File: config.mk
export PLATFORM = ihp-sg13g2
export DESIGN_NAME = slow_link_scheduler_flat
export DESIGN_NICKNAME = d
export VERILOG_FILES = /design/src/rtl/slow_link_scheduler_if.sv /design/src/rtl/slow_link_scheduler.sv /design/src/flat_wrapper.sv
export SDC_FILE = /design/constraint.sdc
export NUM_CORES = 1
export LEC_CHECK = 0
export ABC_CLOCK_PERIOD_IN_PS = 1440
export BUFFER_PORTS_ARGS = -buffer_cell sg13g2_buf_2
export CAP_MARGIN = 20
export CORE_AREA = 18 18 110 113
export DETAILED_ROUTE_END_ITERATION = 7
export DIE_AREA = 0 0 128 131
export PLACE_DENSITY = 0.71
export SETUP_SLACK_MARGIN = 0.05
export SYNTH_ARGS = -nofsm -noshare
export SYNTH_HDL_FRONTEND = slang
export SYNTH_SLANG_ARGS = --single-unit
File: constraint.sdc
create_clock -name clk -period 1.44 [get_ports clk]
set_input_delay 0.432 -clock clk [delete_from_list [all_inputs] [get_ports clk]]
set_output_delay 0.432 -clock clk [all_outputs]
set_load 0.02 [all_outputs]
File: src/rtl/slow_link_scheduler_if.sv
`default_nettype none
// ============================================================================
// Module      : slow_link_scheduler_if
// Description : Request/grant bundle between the requesters, the scheduler
//               and the slow transmitter's input FIFO.
// Revision    : 1.0 - initial release
// ============================================================================
interface slow_link_scheduler_if #(
  parameter int N_REQ     = 4,
  parameter int PAYLOAD_W = 8,
  parameter int OCC_W     = 5
) ();

  logic [N_REQ-1:0]           req_valid_i;
  logic [N_REQ*PAYLOAD_W-1:0] req_payload_i;
  logic [N_REQ-1:0]           req_ready_o;
  logic                       tx_idle_i;
  logic [PAYLOAD_W-1:0]       payload_o;
  logic                       frame_tick_o;
  logic [OCC_W-1:0]           occupancy_o;
  logic                       overflow_o;

  // Requester / transmitter side
  modport master (
    output req_valid_i, req_payload_i, tx_idle_i,
    input  req_ready_o, payload_o, frame_tick_o, occupancy_o, overflow_o
  );

  // Scheduler side
  modport slave (
    input  req_valid_i, req_payload_i, tx_idle_i,
    output req_ready_o, payload_o, frame_tick_o, occupancy_o, overflow_o
  );

endinterface
`default_nettype wire

File: src/rtl/slow_link_scheduler.sv
`default_nettype none
// ============================================================================
// Module      : slow_link_scheduler
// Description : Arbiter and credit-based flow controller in front of the slow
//               transmitter FIFO. Channel 0 (frame source) has priority with
//               a burst cap; channels 1..N_REQ-1 share round-robin.
// Revision    : 1.0 - initial release
// ============================================================================
module slow_link_scheduler #(
  parameter int N_REQ         = 4,
  parameter int PAYLOAD_W     = 8,
  parameter int FIFO_DEPTH    = 16,
  parameter int CREDIT_MARGIN = 2,
  parameter int WORD_PERIOD   = 800,
  parameter int MAX_BURST     = 8
) (
  input  wire logic            clk,
  input  wire logic            reset,
  slow_link_scheduler_if.slave bus
);

  localparam int OCC_W   = $clog2(FIFO_DEPTH + 1);
  localparam int PTR_W   = $clog2(N_REQ);
  localparam int BURST_W = $clog2(MAX_BURST + 1);
  localparam int TIMER_W = $clog2(WORD_PERIOD);

  localparam logic [OCC_W-1:0]   c_PUSH_LIMIT = OCC_W'(FIFO_DEPTH - CREDIT_MARGIN);
  localparam logic [OCC_W-1:0]   c_DEPTH      = OCC_W'(FIFO_DEPTH);
  localparam logic [BURST_W-1:0] c_MAX_BURST  = BURST_W'(MAX_BURST);
  localparam logic [TIMER_W-1:0] c_TIMER_LAST = TIMER_W'(WORD_PERIOD - 1);

  // State
  logic [OCC_W-1:0]     r_occ;
  logic [TIMER_W-1:0]   r_timer;
  logic [PTR_W-1:0]     r_rr_ptr;
  logic [BURST_W-1:0]   r_burst;
  logic                 r_acc_d1;
  logic                 r_acc_d2;
  logic                 r_tick;
  logic [PAYLOAD_W-1:0] r_payload;
  logic                 r_overflow;

  // Arbitration
  logic                 w_can_push;
  logic                 w_others;
  logic                 w_burst_block;
  logic                 w_rr_found;
  logic [PTR_W-1:0]     w_rr_idx;
  int                   w_dist;
  int                   w_best;
  logic                 w_gnt_ch0;
  logic                 w_gnt_rr;
  logic                 w_accept;
  logic [N_REQ-1:0]     w_grant;
  logic [PAYLOAD_W-1:0] w_sel_payload;

  // Credit model
  logic                 w_drain;
  logic                 w_resync;

  // Same-cycle grant: channel 0 first unless its burst is exhausted while
  // others wait; otherwise the nearest valid channel at or after rr_ptr.
  always_comb begin
    w_can_push    = (r_occ < c_PUSH_LIMIT) && !reset;
    w_others      = |bus.req_valid_i[N_REQ-1:1];
    w_burst_block = (r_burst == c_MAX_BURST) && w_others;
    w_rr_found    = 1'b0;
    w_rr_idx      = '0;
    w_dist        = 0;
    w_best        = N_REQ;
    for (int k = 1; k < N_REQ; k++) begin
      if (bus.req_valid_i[k]) begin
        // Distance from the pointer, wrapping N_REQ-1 back to 1
        if (k >= int'(r_rr_ptr)) w_dist = k - int'(r_rr_ptr);
        else                     w_dist = k - int'(r_rr_ptr) + (N_REQ - 1);
        if (w_dist < w_best) begin
          w_best     = w_dist;
          w_rr_idx   = PTR_W'(k);
          w_rr_found = 1'b1;
        end
      end
    end
    w_gnt_ch0 = w_can_push && bus.req_valid_i[0] && !w_burst_block;
    w_gnt_rr  = w_can_push && !w_gnt_ch0 && w_rr_found;
    w_accept  = w_gnt_ch0 || w_gnt_rr;
    w_grant    = '0;
    w_grant[0] = w_gnt_ch0;
    w_sel_payload = bus.req_payload_i[PAYLOAD_W-1:0];
    for (int k = 1; k < N_REQ; k++) begin
      w_grant[k] = w_gnt_rr && (w_rr_idx == PTR_W'(k));
      if (w_grant[k]) w_sel_payload = bus.req_payload_i[k*PAYLOAD_W +: PAYLOAD_W];
    end
    w_drain  = (r_occ != '0) && (r_timer == c_TIMER_LAST);
    // Transmitter idle and nothing pushed recently: the real FIFO is empty
    w_resync = bus.tx_idle_i && !r_acc_d1 && !r_acc_d2;
  end

  // Round-robin pointer and channel-0 burst counter
  always_ff @(posedge clk) begin
    if (reset) begin
      r_rr_ptr <= PTR_W'(1);
      r_burst  <= '0;
    end else begin
      if (w_gnt_rr) begin
        r_rr_ptr <= (w_rr_idx == PTR_W'(N_REQ - 1)) ? PTR_W'(1) : w_rr_idx + PTR_W'(1);
        r_burst  <= '0;
      end else if (w_gnt_ch0 && w_others) begin
        if (r_burst != c_MAX_BURST) r_burst <= r_burst + BURST_W'(1);
      end else if (!w_others) begin
        r_burst <= '0;
      end
    end
  end

  // FIFO occupancy model with drain timer and idle resync
  always_ff @(posedge clk) begin
    if (reset) begin
      r_occ    <= '0;
      r_timer  <= '0;
      r_acc_d1 <= 1'b0;
      r_acc_d2 <= 1'b0;
    end else begin
      r_acc_d1 <= w_accept;
      r_acc_d2 <= r_acc_d1;
      if (w_resync) begin
        // A push in the resync cycle still lands in the now-empty FIFO
        r_occ   <= w_accept ? OCC_W'(1) : '0;
        r_timer <= '0;
      end else begin
        if (w_accept && !w_drain)      r_occ <= r_occ + OCC_W'(1);
        else if (!w_accept && w_drain) r_occ <= r_occ - OCC_W'(1);
        if (r_occ == '0 || r_timer == c_TIMER_LAST) r_timer <= '0;
        else                                         r_timer <= r_timer + TIMER_W'(1);
      end
    end
  end

  // Registered push strobe, payload and sticky overflow flag
  always_ff @(posedge clk) begin
    if (reset) begin
      r_tick     <= 1'b0;
      r_payload  <= '0;
      r_overflow <= 1'b0;
    end else begin
      r_tick <= w_accept;
      if (w_accept) r_payload <= w_sel_payload;
      if (w_accept && r_occ == c_DEPTH) r_overflow <= 1'b1;
    end
  end

  assign bus.req_ready_o  = w_grant;
  // A tick already registered is withheld if reset arrives in its cycle
  assign bus.frame_tick_o = r_tick && !reset;
  assign bus.payload_o    = r_payload;
  assign bus.occupancy_o  = r_occ;
  assign bus.overflow_o   = r_overflow;

endmodule
`default_nettype wire

File: src/flat_wrapper.sv
// flat-port wrapper written by rule: the top's interface ports become plain ports
module slow_link_scheduler_flat 
#(
  parameter int N_REQ         = 4,
  parameter int PAYLOAD_W     = 8,
  parameter int FIFO_DEPTH    = 16,
  parameter int CREDIT_MARGIN = 2,
  parameter int WORD_PERIOD   = 800,
  parameter int MAX_BURST     = 8
)
  (clk, reset, bus_req_valid_i, bus_req_payload_i, bus_tx_idle_i, bus_req_ready_o, bus_payload_o, bus_frame_tick_o, bus_occupancy_o, bus_overflow_o);
  slow_link_scheduler_if #(.N_REQ(N_REQ), .PAYLOAD_W(PAYLOAD_W), .OCC_W((5))) bus_i ();
  input  wire logic clk;
  input  wire logic reset;
  input wire logic [$bits(bus_i.req_valid_i)-1:0] bus_req_valid_i;
  input wire logic [$bits(bus_i.req_payload_i)-1:0] bus_req_payload_i;
  input wire logic [$bits(bus_i.tx_idle_i)-1:0] bus_tx_idle_i;
  output wire logic [$bits(bus_i.req_ready_o)-1:0] bus_req_ready_o;
  output wire logic [$bits(bus_i.payload_o)-1:0] bus_payload_o;
  output wire logic [$bits(bus_i.frame_tick_o)-1:0] bus_frame_tick_o;
  output wire logic [$bits(bus_i.occupancy_o)-1:0] bus_occupancy_o;
  output wire logic [$bits(bus_i.overflow_o)-1:0] bus_overflow_o;
  assign bus_i.req_valid_i = bus_req_valid_i;
  assign bus_i.req_payload_i = bus_req_payload_i;
  assign bus_i.tx_idle_i = bus_tx_idle_i;
  assign bus_req_ready_o = bus_i.req_ready_o;
  assign bus_payload_o = bus_i.payload_o;
  assign bus_frame_tick_o = bus_i.frame_tick_o;
  assign bus_occupancy_o = bus_i.occupancy_o;
  assign bus_overflow_o = bus_i.overflow_o;
  slow_link_scheduler #(.N_REQ(N_REQ), .PAYLOAD_W(PAYLOAD_W), .FIFO_DEPTH(FIFO_DEPTH), .CREDIT_MARGIN(CREDIT_MARGIN), .WORD_PERIOD(WORD_PERIOD), .MAX_BURST(MAX_BURST)) u_core (.clk(clk), .reset(reset), .bus(bus_i));
endmodule
Word level (Yosys, flattened, before mapping)

Cells that the tools add are included.

Add/sub/neg operators: 10
Magnitude comparators: 6
Eq/ne operators: 9
Muxes and demuxes: 31
Reductions and logical operators: 33

Operators by type and width:

| operator              | count |
|---|---|
| $mux 32               | 8 |
| $add 32x3->32 const B | 2 |
| $lt 32x32->1          | 2 |
| $lt 32x4->1 const B   | 1 |
| $mux 8                | 3 |
| $logic_and 1x1->1     | 17 |
| $mux 5                | 3 |
| $mux 2                | 6 |
| $mux 4                | 3 |
| $add 10x1->10 const B | 1 |
| $eq 10x10->1 const B  | 1 |
| $mux 1                | 8 |
| $logic_not 1->1       | 7 |
| $reduce_or 3->1       | 2 |
| $sub 2x2->3 const A   | 2 |
| $add 5x1->5 const B   | 1 |
| $eq 5x5->1 const B    | 1 |
| $logic_not 5->1       | 1 |
| $lt 5x4->1 const B    | 1 |
| $reduce_bool 5->1     | 1 |
| $sub 5x1->5 const B   | 1 |
| $add 4x1->4 const B   | 1 |
| $eq 2x2->1 const B    | 2 |
| $eq 4x4->1 const B    | 1 |
| other kinds (11)      | 13 |

Output and inout bits: 19
Bits in registers: 32
Logic and storage cells: 97

Longest topological paths before layout

Gate-level depths: netlist of the first run.

Depth after elaboration: 20
Gate-level depth with buffers: 7
Gate-level depth less buffers: 6

Least setup slack after synthesis of the first run

OpenSTA, ideal clock, no wires.

Kind: input -> output
Start point: input port bus_req_valid_i[2]
End point: output port bus_req_ready_o[3]
Stages on the path: 6
Arrival time: 1.204 ns
Path slack: -0.196 ns
Cell sequence: nor2b_1 -> o21ai_1 -> buf_1 -> buf_2 -> nand2_1 -> nor4_1

Longest elaborated chain between the ends: 8

RTL lines:

| item                                                 | RTL line                  | source |
|---|---|---|
| start: declaration                                   | flat_wrapper.sv:15        | `input wire logic [$bits(bus_i.req_valid_i)-1:0] bus_req_valid_i;` |
| branches (longest 7 deep; another with $lt 32x32->1) | -                         |  |
| $logic_and 1x1->1 *                                  | slow_link_scheduler.sv:90 | `w_grant[k] = w_gnt_rr && (w_rr_idx == PTR_W'(k));` |
| end: declaration                                     | flat_wrapper.sv:18        | `output wire logic [$bits(bus_i.req_ready_o)-1:0] bus_req_ready_o;` |

Mark *: on every way between the ends.

Final worst setup path of the first run

Start point: input port bus_req_valid_i[3]
End point: output port bus_req_ready_o[3]

Longest elaborated chain between the ends: 8

RTL lines:

| item                            | RTL line                  | source |
|---|---|---|
| $reduce_or 3->1                 | slow_link_scheduler.sv:65 | `w_others = \|bus.req_valid_i[N_REQ-1:1];` |
| $logic_and 1x1->1               | slow_link_scheduler.sv:66 | `w_burst_block = (r_burst == c_MAX_BURST) && w_others;` |
| $logic_not 1->1                 | slow_link_scheduler.sv:83 | `w_gnt_ch0 = w_can_push && bus.req_valid_i[0] && !w_burst_block;` |
| $logic_and 1x1->1               | slow_link_scheduler.sv:83 |  |
| $logic_not 1->1                 | slow_link_scheduler.sv:84 | `w_gnt_rr = w_can_push && !w_gnt_ch0 && w_rr_found;` |
| $logic_and 1x1->1 (2 in series) | slow_link_scheduler.sv:84 |  |
| $logic_and 1x1->1 *             | slow_link_scheduler.sv:90 |  |

Every way passes the cells marked *; elsewhere a longest branch is shown, timed or not.

==> impl_metrics.ini, run 1 <==
[final_layout]
number_of_inserted_diodes = 0
final_core_utilization = 0.6110
n_fill_cell = 470
most_common_cell_after_layout_fill_and_taps_aside = sg13g2_buf_2
post_layout_net_count = 431
syn_to_final_growth_pct = 38.25
drive_above_1_share = 0.2583
most-common-layout-cells = sg13g2_buf_2, sg13g2_buf_1, sg13g2_inv_1, sg13g2_tiehi, sg13g2_dfrbpq_1

[worst_setup_path]
setup_slack_on_the_worst_flop_to_flop_path_ns = 0.08
critical_path.startpoint_type = input pin
critical_path_class = in2out
cp_cell_sequence = buf_2 > inv_1 > o21ai_1 > nand2_2 > nor4_2 > buf_2
crit_arrival_ns = 1.06
cp.required_ns = 1.01
critical_path.n_buffers_inverters = 3
critical_path.top_delay_family = buffers and inverters
max_stage_delay_ns = 0.15
critical-path-top-cell-by-count = sg13g2_buf_2
cp_max_fo = 5
worst_setup_path_end_kind = primary output
critical_path.slowest_cell = sg13g2_o21ai_1

[timing]
worstMarginPinSlew_ns = 0.2677
slew_headroom = 0.8932
total_neg_setup_slack_ns = -0.1535
final.setup_skew_ns = 0.002807
finalSetupViolCount = 4
hold_violations = 0
period_needed_ns = 1.491
timing.fmax_mhz = 670.7
grt_setup_unrepaired = yes
worst_slack_ns = -0.05092
pins_over_their_fanout_limit = 0
final-max-slew-violation-count = 0
finalCritPeriodShare = 1.035

[routing]
final_antenna_net_count = 0
route.final.wire_length_um = 8231
drt-initial-drc-count = 194
drt_first_pass_iters = 4
post_drt_via_cell_ratio = 5.197
detailed_routed_wire_length_on_metal3_um = 2975
vias = 2032
post_detailed_route_drc_marker_count = 0
wl_metal2_um = 4935
routedWlPerCell_um = 21.05
wl_metal4_um = 321

[status]
failed_checks = setup timing
outcome = finished with violations

[floorplan]
effective_utilization_at_floorplan = 0.4420
die_x_um = 128
die_height_um = 131
rows = 24
core_area_sq_um = 8317
design.portCount = 58
tap-cell-count = 0
floorplan.die_area_sq_um = 16770

[clock_network]
clk_latency_ns = 0.22
tritoncts.num_buffers = 9
max_clock_buf_depth = 2
cts_num_sinks = 31
tritoncts_clock_tree = done
worst_setup_hold_path_clk_slew_ns = 0.04
cts_max_level = 3
clk_root_buffer_cell = sg13g2_buf_4

[place]
gp_congestion = 0.4844
buffer_ports.inserted = 56
place_hpwl_um = 6248

[pwr]
design_power_total_w = 0.001972
cellLeakagePower_nw = 228.6
vdd.ir_drop.worst_uv = 4440
p_per_area_nw_per_um2 = 388.1

[global_routing]
grt_pass1_wl_um = 13130
grt_start_max_net_pins = 9
first_global_vias = 2051
grt_usage = 0.07105
global_route.overflow_total = 0
antenna_found_initial = 0

[synthesis]
post_synth_inst_count = 244
yosys_reg_bits = 31
sequential_to_total_area_share_from_yosys_stat = 0.4131
syn-mean-instance-area_sq_um = 15.07
synth-warning-count = 1
post_synth_num_cell_types = 37
synth_area_sq_um = 3676

[worst_hold_path]
hp_class = reg2reg

[job]
drv.max_cap_violation_count = 0
final timing paths:
kind | startpoint | endpoint | cells after the start
worst max-delay path | bus_req_valid_i[3] | bus_req_ready_o[3] | 6
worst max register to register | u_core.r_burst[3]$_SDFFE_PP0P_ | u_core.bus.payload_o[0]$_SDFFE_PP0P_ | 11
worst min register to register | u_core.r_acc_d1$_SDFF_PP0_ | u_core.r_acc_d2$_SDFF_PP0_ | 1
worst min-delay path | u_core.r_acc_d1$_SDFF_PP0_ | u_core.r_acc_d2$_SDFF_PP0_ | 1
layer usage:
layer / vias to the layer above / GRT usage / share of wire
Metal2: 860 / 0.2018 / 0.60
Metal3: 57 / 0.09367 / 0.36
Metal4: 0 / 0 / 0.039
Metal1: 1115 / - / -
Metal5: - / 0 / 0
layout make-up:
class,count,area [sq um],share of cell area
multi-input combinational,169,1858,0.3656
sequential,31,1524,0.2999
timing repair buffer,118,1158,0.2278
tie,32,232.2,0.04570
inverter,31,174.2,0.03427
clock buffer,9,130.6,0.02571
clock inverter,1,5.443,0.001071
worst register-to-register path: stages (launching register included):
cell and delay (ns):
sg13g2_dfrbpq_2 0.19, sg13g2_nor2b_2 0.13, sg13g2_a21oi_2 0.10, sg13g2_nor4_2 0.17, sg13g2_buf_1 0.10, sg13g2_buf_1 0.06, sg13g2_buf_1 0.06, sg13g2_buf_1 0.06
sg13g2_buf_1 0.07, sg13g2_buf_4 0.11, sg13g2_nand3_1 0.08, sg13g2_a21o_1 0.12
synth_stat cells:
master           count  area [sq um]
sg13g2_nor3_1        3         27.22
sg13g2_nor2_1       21         152.4
sg13g2_nand3b_1      2         25.40
sg13g2_nor4_1        2         21.77
sg13g2_dfrbpq_1     31          1519
sg13g2_tielo         1         7.258
sg13g2_a21o_1       18         228.6
sg13g2_or3_1         4         50.80
sg13g2_nand2_2       1         10.89
sg13g2_a21oi_1       6         54.43
sg13g2_or4_1         2         29.03
sg13g2_inv_4         1         10.89
sg13g2_and4_2        1         16.33
sg13g2_tiehi         1         7.258
sg13g2_mux2_1        3         54.43
sg13g2_buf_16        1         45.36
sg13g2_buf_2         2         18.14
sg13g2_and4_1        3         43.55
sg13g2_inv_1        30         163.3
sg13g2_xnor2_1       5         72.58
sg13g2_a221oi_1     10         145.2
sg13g2_o21ai_1       9         81.65
sg13g2_and2_1       14         127.0
sg13g2_buf_8         1         23.59
sg13g2_buf_4         3         43.55
sg13g2_nand3_1      23         208.7
sg13g2_nor4_2        3         65.32
sg13g2_a22oi_1       1         10.85
sg13g2_buf_1         4         29.03
sg13g2_or2_1         2         18.14
sg13g2_nor2_2        2         21.77
sg13g2_nand4_1       5         54.43
sg13g2_nand2_1       9         65.32
sg13g2_nand2b_1      5         45.36
sg13g2_nor2b_1       7         63.50
sg13g2_xor2_1        7         101.6
sg13g2_and3_1        1         12.70
flip-flops by register name, summed over array words and instances (netlist names):
| register | flops |
|---|---|
| u_core.r_rr_ptr | 2 |
| u_core.bus.payload_o | 8 |
| u_core.r_acc_d2 | 1 |
| u_core.r_timer | 10 |
| u_core.r_burst | 4 |
| u_core.bus.occupancy_o | 5 |
| u_core.r_acc_d1 | 1 |
stage by stage:
| step | cells | worst slack, ns | area, sq um | hold slack (ns) |
|---|---|---|---|---|
| floorplan | 274 | -0.06200 | 3932 | 0.2631 |
| global placement | 357 | -0.04997 | 4574 | 0.2756 |
| detailed placement | 357 | -0.07331 | 4574 | 0.2840 |
| CTS | 388 | -0.03756 | 5004 | 0.2944 |
| global route | 391 | -0.1139 | 5082 | 0.3123 |
| finish | 391 | -0.05092 | 5082 | 0.2913 |
power by group:
group	switching (W)	internal [W]
Clock	0.000203	0.000230
Sequential	0.0000193	0.00121
Combinational	0.000154	0.000156
kinds of logic after synthesis:
group / after synthesis / share of synthesized area
flops: 31 / 0.4131
compound gates: 44 / 0.1416
other cells: 2 / 0.003949
xor+xnor: 12 / 0.04738
buf+inv: 42 / 0.09082
mux: 3 / 0.01481
simple gates: 110 / 0.2883
timing repair:
item	4_1_cts	5_1_grt
hold buffers	0	0
pin swaps	9	15
hold endpoints to repair	0	0
gates resized for setup	19	11
endpoints found under the setup margin	4	17
setup buffers	21	9
Power figures use the tool's default switching activity.
==> run 2, diff against run 1 <==
--- a/config.mk
+++ b/config.mk
@@ -8,10 +8,10 @@
 export ABC_CLOCK_PERIOD_IN_PS = 1440
 export BUFFER_PORTS_ARGS = -buffer_cell sg13g2_buf_2
 export CAP_MARGIN = 20
-export CORE_AREA = 18 18 110 113
+export CORE_AREA = 18 18 106 109
 export DETAILED_ROUTE_END_ITERATION = 7
-export DIE_AREA = 0 0 128 131
-export PLACE_DENSITY = 0.71
+export DIE_AREA = 0 0 124 127
+export PLACE_DENSITY = 0.77
 export SETUP_SLACK_MARGIN = 0.05
 export SYNTH_ARGS = -nofsm -noshare
 export SYNTH_HDL_FRONTEND = slang
==> impl_metrics.ini, run 2 (synthesis results as in run 1) <==
[global_routing]
grt_pass1_wl_um = 12350
grt_usage = 0.07100
global_route.overflow_total = 0
antenna_found_initial = 0
grt_start_max_net_pins = 9
first_global_vias = 2029

[routing]
route.final.wire_length_um = 8330
drt_first_pass_iters = 4
post_detailed_route_drc_marker_count = 0
drt-initial-drc-count = 130
routedWlPerCell_um = 20.88
final_antenna_net_count = 0
vias = 2140
post_drt_via_cell_ratio = 5.363

[place]
placedInstanceArea_sq_um = 4570
place_hpwl_um = 5955
gp_congestion = 0.5577
place_worst_setup_slack_ns = -0.04846
buffer_ports.inserted = 56

[worst_hold_path]
worst_hold_path.num_cells = 1
holdPathEnd = u_core.r_acc_d2$_SDFF_PP0_
critical_hold_path_startpoint = u_core.r_acc_d1$_SDFF_PP0_
hp_class = reg2reg

[timing]
final-max-slew-violation-count = 0
timing.fmax_mhz = 657.2
total_neg_setup_slack_ns = -0.1973
worst_slack_ns = -0.08158
worstMarginPinSlew_ns = 0.2537
hold_violations = 0
finalCritPeriodShare = 1.057
final.setup_skew_ns = 0.008230
slew_headroom = 0.8988
period_needed_ns = 1.522
finalSetupViolCount = 3
pins_over_their_fanout_limit = 0
grt_setup_unrepaired = yes

[clock_network]
cts-hold-fix-buffers = 0
cts_num_sinks = 31
cts_max_level = 3
max_clock_buf_depth = 2
tritoncts_clock_tree = done
tritoncts.num_buffers = 9
clk_root_buffer_cell = sg13g2_buf_4
clk_latency_ns = 0.23
worst_setup_hold_path_clk_slew_ns = 0.04

[worst_setup_path]
critical_path_class = reg2out
worst_setup_path_end_kind = primary output
setup_slack_on_the_worst_flop_to_flop_path_ns = 0.09
cp_cell_sequence = nor2b_2 > a21oi_2 > nor4_2 > and2_2 > buf_8
critical_path.n_buffers_inverters = 1
critical_path.top_delay_family = simple AND/OR/NAND/NOR gates
timing.rr.end = u_core.r_rr_ptr[1]$_SDFFE_PP0P_
crit_arrival_ns = 1.09
timing.reg2reg.worst_path_depth = 15
critical_path.startpoint_type = flip-flop
critical_path.slowest_cell = sg13g2_nor4_2
cp_max_fo = 3
rr_startpoint = u_core.bus.occupancy_o[2]$_SDFFE_PP0P_
max_stage_delay_ns = 0.20
cp.required_ns = 1.01

[floorplan]
tap-cell-count = 0
floorplan.die_area_sq_um = 15750
effective_utilization_at_floorplan = 0.4840
design.portCount = 58
die_height_um = 127
core_area_sq_um = 7595
rows = 23
die_x_um = 124

[pwr]
share_comb_of_total_power = 0.158
power_frac_clock = 0.219
power_frac_seq = 0.623
design_power_total_w = 0.001977
vdd.ir_drop.worst_uv = 3906
p_per_area_nw_per_um2 = 385.9
power.switching_w = 0.0003801
cellLeakagePower_nw = 182.2
sw_frac_of_total = 0.1923
p_int_w = 0.001597

[status]
failed_checks = setup timing
outcome = finished with violations

[final_layout]
largest_register_ff_count = 10
syn_to_final_growth_pct = 39.39
layout.cell_area.non_filler_sq_um = 5124
drive_above_1_share = 0.2581
most_common_cell_after_layout_fill_and_taps_aside = sg13g2_buf_2
largest_register = u_core.r_timer
most-common-layout-cells = sg13g2_buf_2, sg13g2_buf_1, sg13g2_inv_1, sg13g2_tiehi, sg13g2_dfrbpq_1
number_of_inserted_diodes = 0
post_layout_net_count = 439

[job]
drv.max_cap_violation_count = 0
## run 2: layout make-up
cell class	count	area, sq um
Clock inverter	1	5.443
Clock buffer	9	130.6
Timing Repair Buffer	126	1194
Fill cell	400	2471
Inverter	31	174.2
Tie cell	32	232.2
Sequential cell	31	1528
Multi-Input combinational cell	169	1860
## run 2: worst max path at each step
stage / start / slack [ns] / endpoint / depth (start not counted)
2_1_floorplan: reset / -0.06 / bus_req_ready_o[2] / 5
3_3_place_gp: reset / -0.04 / u_core.bus.payload_o[7]$_SDFFE_PP0P_ / 8
3_5_place_dp: bus_req_valid_i[3] / -0.05 / bus_req_ready_o[2] / 6
4_1_cts: u_core.bus.occupancy_o[1]$_SDFFE_PP0P_ / -0.02 / bus_req_ready_o[2] / 6
5_1_grt: u_core.r_burst[3]$_SDFFE_PP0P_ / -0.16 / bus_req_ready_o[2] / 5
6_report: u_core.r_burst[3]$_SDFFE_PP0P_ / -0.08 / bus_req_ready_o[2] / 5
## run 2: worst register-to-register path: stages (launching register included)
cell and delay [ns]:
sg13g2_dfrbpq_2 0.18, sg13g2_nand3_1 0.04, sg13g2_buf_4 0.10, sg13g2_nand2_2 0.06, sg13g2_buf_1 0.07, sg13g2_buf_1 0.06, sg13g2_buf_1 0.06, sg13g2_buf_1 0.06
sg13g2_buf_2 0.07, sg13g2_buf_1 0.06, sg13g2_buf_1 0.06, sg13g2_buf_1 0.06, sg13g2_buf_2 0.07, sg13g2_nor2_2 0.06, sg13g2_o21ai_1 0.05, sg13g2_a221oi_1 0.13
## run 2: power by group through the flow
| stage | Combinational [W] | Sequential [W] | Clock, W |
|---|---|---|---|
| 2_1_floorplan | 0.000156 | 0.00125 | 0 |
| 3_3_place_gp | 0.000265 | 0.00124 | 0 |
| 3_5_place_dp | 0.000268 | 0.00124 | 0 |
| 4_1_cts | 0.000296 | 0.00123 | 0.000444 |
| 5_1_grt | 0.000342 | 0.00123 | 0.000488 |
| 6_report | 0.000313 | 0.00123 | 0.000434 |
## run 2: through the flow
step / instances / util / hold WS [ns]
final: 399 / 0.6746 / 0.2892
after global routing: 399 / 0.6746 / 0.2983
after CTS: 388 / 0.6596 / 0.2886
after detailed placement: 355 / 0.6018 / 0.2771
after global placement: 355 / 0.6018 / 0.2721
after floorplan: 274 / - / 0.2631
## run 2: routing by layer
metal / routed length [um] / GRT usage
Metal2: 4872 / 0.2018
Metal3: 3084 / 0.09612
Metal4: 373 / 0.001524
Metal5: 0 / 0
## run 2: repair_timing
action,in CTS,in global routing
pin swaps,10,10
gates cloned,0,0
setup buffers,23,15
setup endpoints to repair,4,23
gates resized for setup,16,11
==> run 3, diff against run 2 <==
--- a/config.mk
+++ b/config.mk
@@ -5,13 +5,13 @@
 export SDC_FILE = /design/constraint.sdc
 export NUM_CORES = 1
 export LEC_CHECK = 0
-export ABC_CLOCK_PERIOD_IN_PS = 1440
-export BUFFER_PORTS_ARGS = -buffer_cell sg13g2_buf_2
+export ABC_CLOCK_PERIOD_IN_PS = 1500
+export BUFFER_PORTS_ARGS = -buffer_cell sg13g2_buf_4
 export CAP_MARGIN = 20
-export CORE_AREA = 18 18 106 109
+export CORE_AREA = 18 18 110 104
 export DETAILED_ROUTE_END_ITERATION = 7
-export DIE_AREA = 0 0 124 127
-export PLACE_DENSITY = 0.77
+export DIE_AREA = 0 0 128 122
+export PLACE_DENSITY = 0.74
 export SETUP_SLACK_MARGIN = 0.05
 export SYNTH_ARGS = -nofsm -noshare
 export SYNTH_HDL_FRONTEND = slang
==> constraint.sdc (replaced) <==
create_clock -name clk -period 1.5 [get_ports clk]
set_input_delay 0.45 -clock clk [delete_from_list [all_inputs] [get_ports clk]]
set_output_delay 0.45 -clock clk [all_outputs]
set_load 0.02 [all_outputs]
==> impl_metrics.ini, run 3 (synthesis results as in run 1) <==
[timing]
total_neg_setup_slack_ns = -0.07365
finalCritPeriodShare = 1.036
timing.fmax_mhz = 643.6
hold-worst-slack_ns = 0.2942
final-max-slew-violation-count = 0
final.setup_skew_ns = 0.004472
finalSetupViolCount = 3
worstMarginPinSlew_ns = 0.3134
hold_violations = 0
pins_over_their_fanout_limit = 0
slew_headroom = 0.8750
grt_setup_unrepaired = yes
period_needed_ns = 1.554
worst_slack_ns = -0.05382

[worst_hold_path]
holdPathEnd = u_core.r_acc_d2$_SDFF_PP0_
critical_hold_path_startpoint = u_core.r_acc_d1$_SDFF_PP0_
hp_class = reg2reg
worst_hold_path.num_cells = 1

[final_layout]
most-common-layout-cells = sg13g2_buf_4, sg13g2_buf_1, sg13g2_inv_1, sg13g2_tiehi, sg13g2_dfrbpq_1
most_common_cell_after_layout_fill_and_taps_aside = sg13g2_buf_4
final_core_utilization = 0.6990
number_of_inserted_diodes = 0
drive_above_1_share = 0.2642
largest_register_ff_count = 10
syn_to_final_growth_pct = 44.97
largest_register = u_core.r_timer
post_layout_net_count = 426

[worst_setup_path]
timing.reg2reg.worst_path_depth = 9
crit_arrival_ns = 1.10
cp_max_fo = 5
worst_setup_path_end_kind = primary output
rr_startpoint = u_core.r_rr_ptr[1]$_SDFFE_PP0P_
critical_path.startpoint_type = input pin
setup_slack_on_the_worst_flop_to_flop_path_ns = 0.17
timing.rr.end = u_core.bus.payload_o[5]$_SDFFE_PP0P_
cp.required_ns = 1.05
critical_path_class = in2out

[pwr]
p_per_area_nw_per_um2 = 361.6
vdd.ir_drop.worst_uv = 4652
cellLeakagePower_nw = 181.5

[floorplan]
tap-cell-count = 0
floorplan.die_area_sq_um = 15620
rows = 22
die_x_um = 128
core_area_sq_um = 7624
die_height_um = 122
effective_utilization_at_floorplan = 0.4822
design.portCount = 58

[clock_network]
max_clock_buf_depth = 2
tritoncts.num_buffers = 9
clk_root_buffer_cell = sg13g2_buf_4
cts-hold-fix-buffers = 0
tritoncts_clock_tree = done
worst_setup_hold_path_clk_slew_ns = 0.04
cts_num_sinks = 31
clk_latency_ns = 0.22
cts_max_level = 3

[routing]
vias = 2055
top_layer_used = Metal5
post_detailed_route_drc_marker_count = 0
wl_metal2_um = 4325
route.final.wire_length_um = 8002
detailed_routed_wire_length_on_metal3_um = 3324
routedWlPerCell_um = 20.73
drt_first_pass_iters = 4
drt-initial-drc-count = 101
post_drt_via_cell_ratio = 5.324
final_antenna_net_count = 0
wl_metal4_um = 318

[global_routing]
global_route.overflow_total = 0
first_global_vias = 2078
grt_pass1_wl_um = 12370
antenna_found_initial = 0
grt_start_max_net_pins = 9
grt_usage = 0.07302

[place]
place_hpwl_um = 6013
buffer_ports.inserted = 56
gp_congestion = 0.5311

[status]
failed_checks = setup timing
outcome = finished with violations

[job]
drv.max_cap_violation_count = 0
==> run 3: cell types whose count changed in the layout (fill, tap and decap cells not counted), moves of 2 or more <==
cell,change
sg13g2_buf_2,-55
sg13g2_buf_4,+50
sg13g2_buf_1,-8
sg13g2_nand2_1,-2
sg13g2_nand2_2,+2
sg13g2_nor2_1,+2
sg13g2_nor2_2,-2
sg13g2_nor2b_1,-2
sg13g2_nor2b_2,+2
==> run 3: repair_timing <==
item                                    in CTS  in global routing
gates resized for setup                     17                 15
pin swaps                                    7                 13
setup buffers                               11                 16
endpoints found under the setup margin       4                 12
hold endpoints to repair                     0                  0
==> run 3: layer usage <==
layer / up-vias / track usage
Metal2: 881 / 0.1852
Metal5: - / 0
Metal1: 1114 / -
Metal3: 55 / 0.1128
Metal4: 5 / 0.003755
==> run 3: area by class of cell <==
cell class | instances | area, sq um
Fill cell | 372 | 2295
Clock inverter | 1 | 5.443
Inverter | 31 | 174.2
Multi-Input combinational cell | 169 | 1872
Timing Repair Buffer | 113 | 1384
Clock buffer | 9 | 130.6
Tie cell | 32 | 232.2
Sequential cell | 31 | 1530
==> run 3: power breakdown <==
group          total, W  internal (W)  switching (W)
Combinational  0.000324      0.000179       0.000145
Sequential      0.00118       0.00116      0.0000198
Clock          0.000420      0.000221       0.000199
==> run 3: through the flow <==
stage / power, W / setup slack, ns / area, sq um / instances
final: 0.001927 / -0.05382 / 5329 / 386
after floorplan: 0.001353 / -0.03800 / 3932 / 274
after global placement: 0.001479 / -0.02608 / 4839 / 352
after detailed placement: 0.001483 / -0.04350 / 4839 / 352
after CTS: 0.001929 / -0.01748 / 5169 / 373
after global routing: 0.002011 / -0.1035 / 5329 / 386
==> run 3: worst max path at each step <==
stage	to	slack (ns)	startpoint	cells after the start
global placement	bus_req_ready_o[2]	-0.03	bus_req_valid_i[2]	7
detailed placement	bus_req_ready_o[2]	-0.04	bus_req_valid_i[2]	7
finish	bus_req_ready_o[3]	-0.05	bus_req_valid_i[2]	6
global route	bus_req_ready_o[3]	-0.10	reset	6
floorplan	bus_req_ready_o[2]	-0.04	reset	5
CTS	bus_req_ready_o[3]	-0.02	bus_req_valid_i[2]	6
==> run 3: worst max-delay path, stage by stage <==
cell	delay, ns
sg13g2_buf_16	0.06
sg13g2_nor2b_2	0.08
sg13g2_o21ai_1	0.14
sg13g2_nand2_2	0.09
sg13g2_nor4_2	0.15
sg13g2_buf_4	0.14
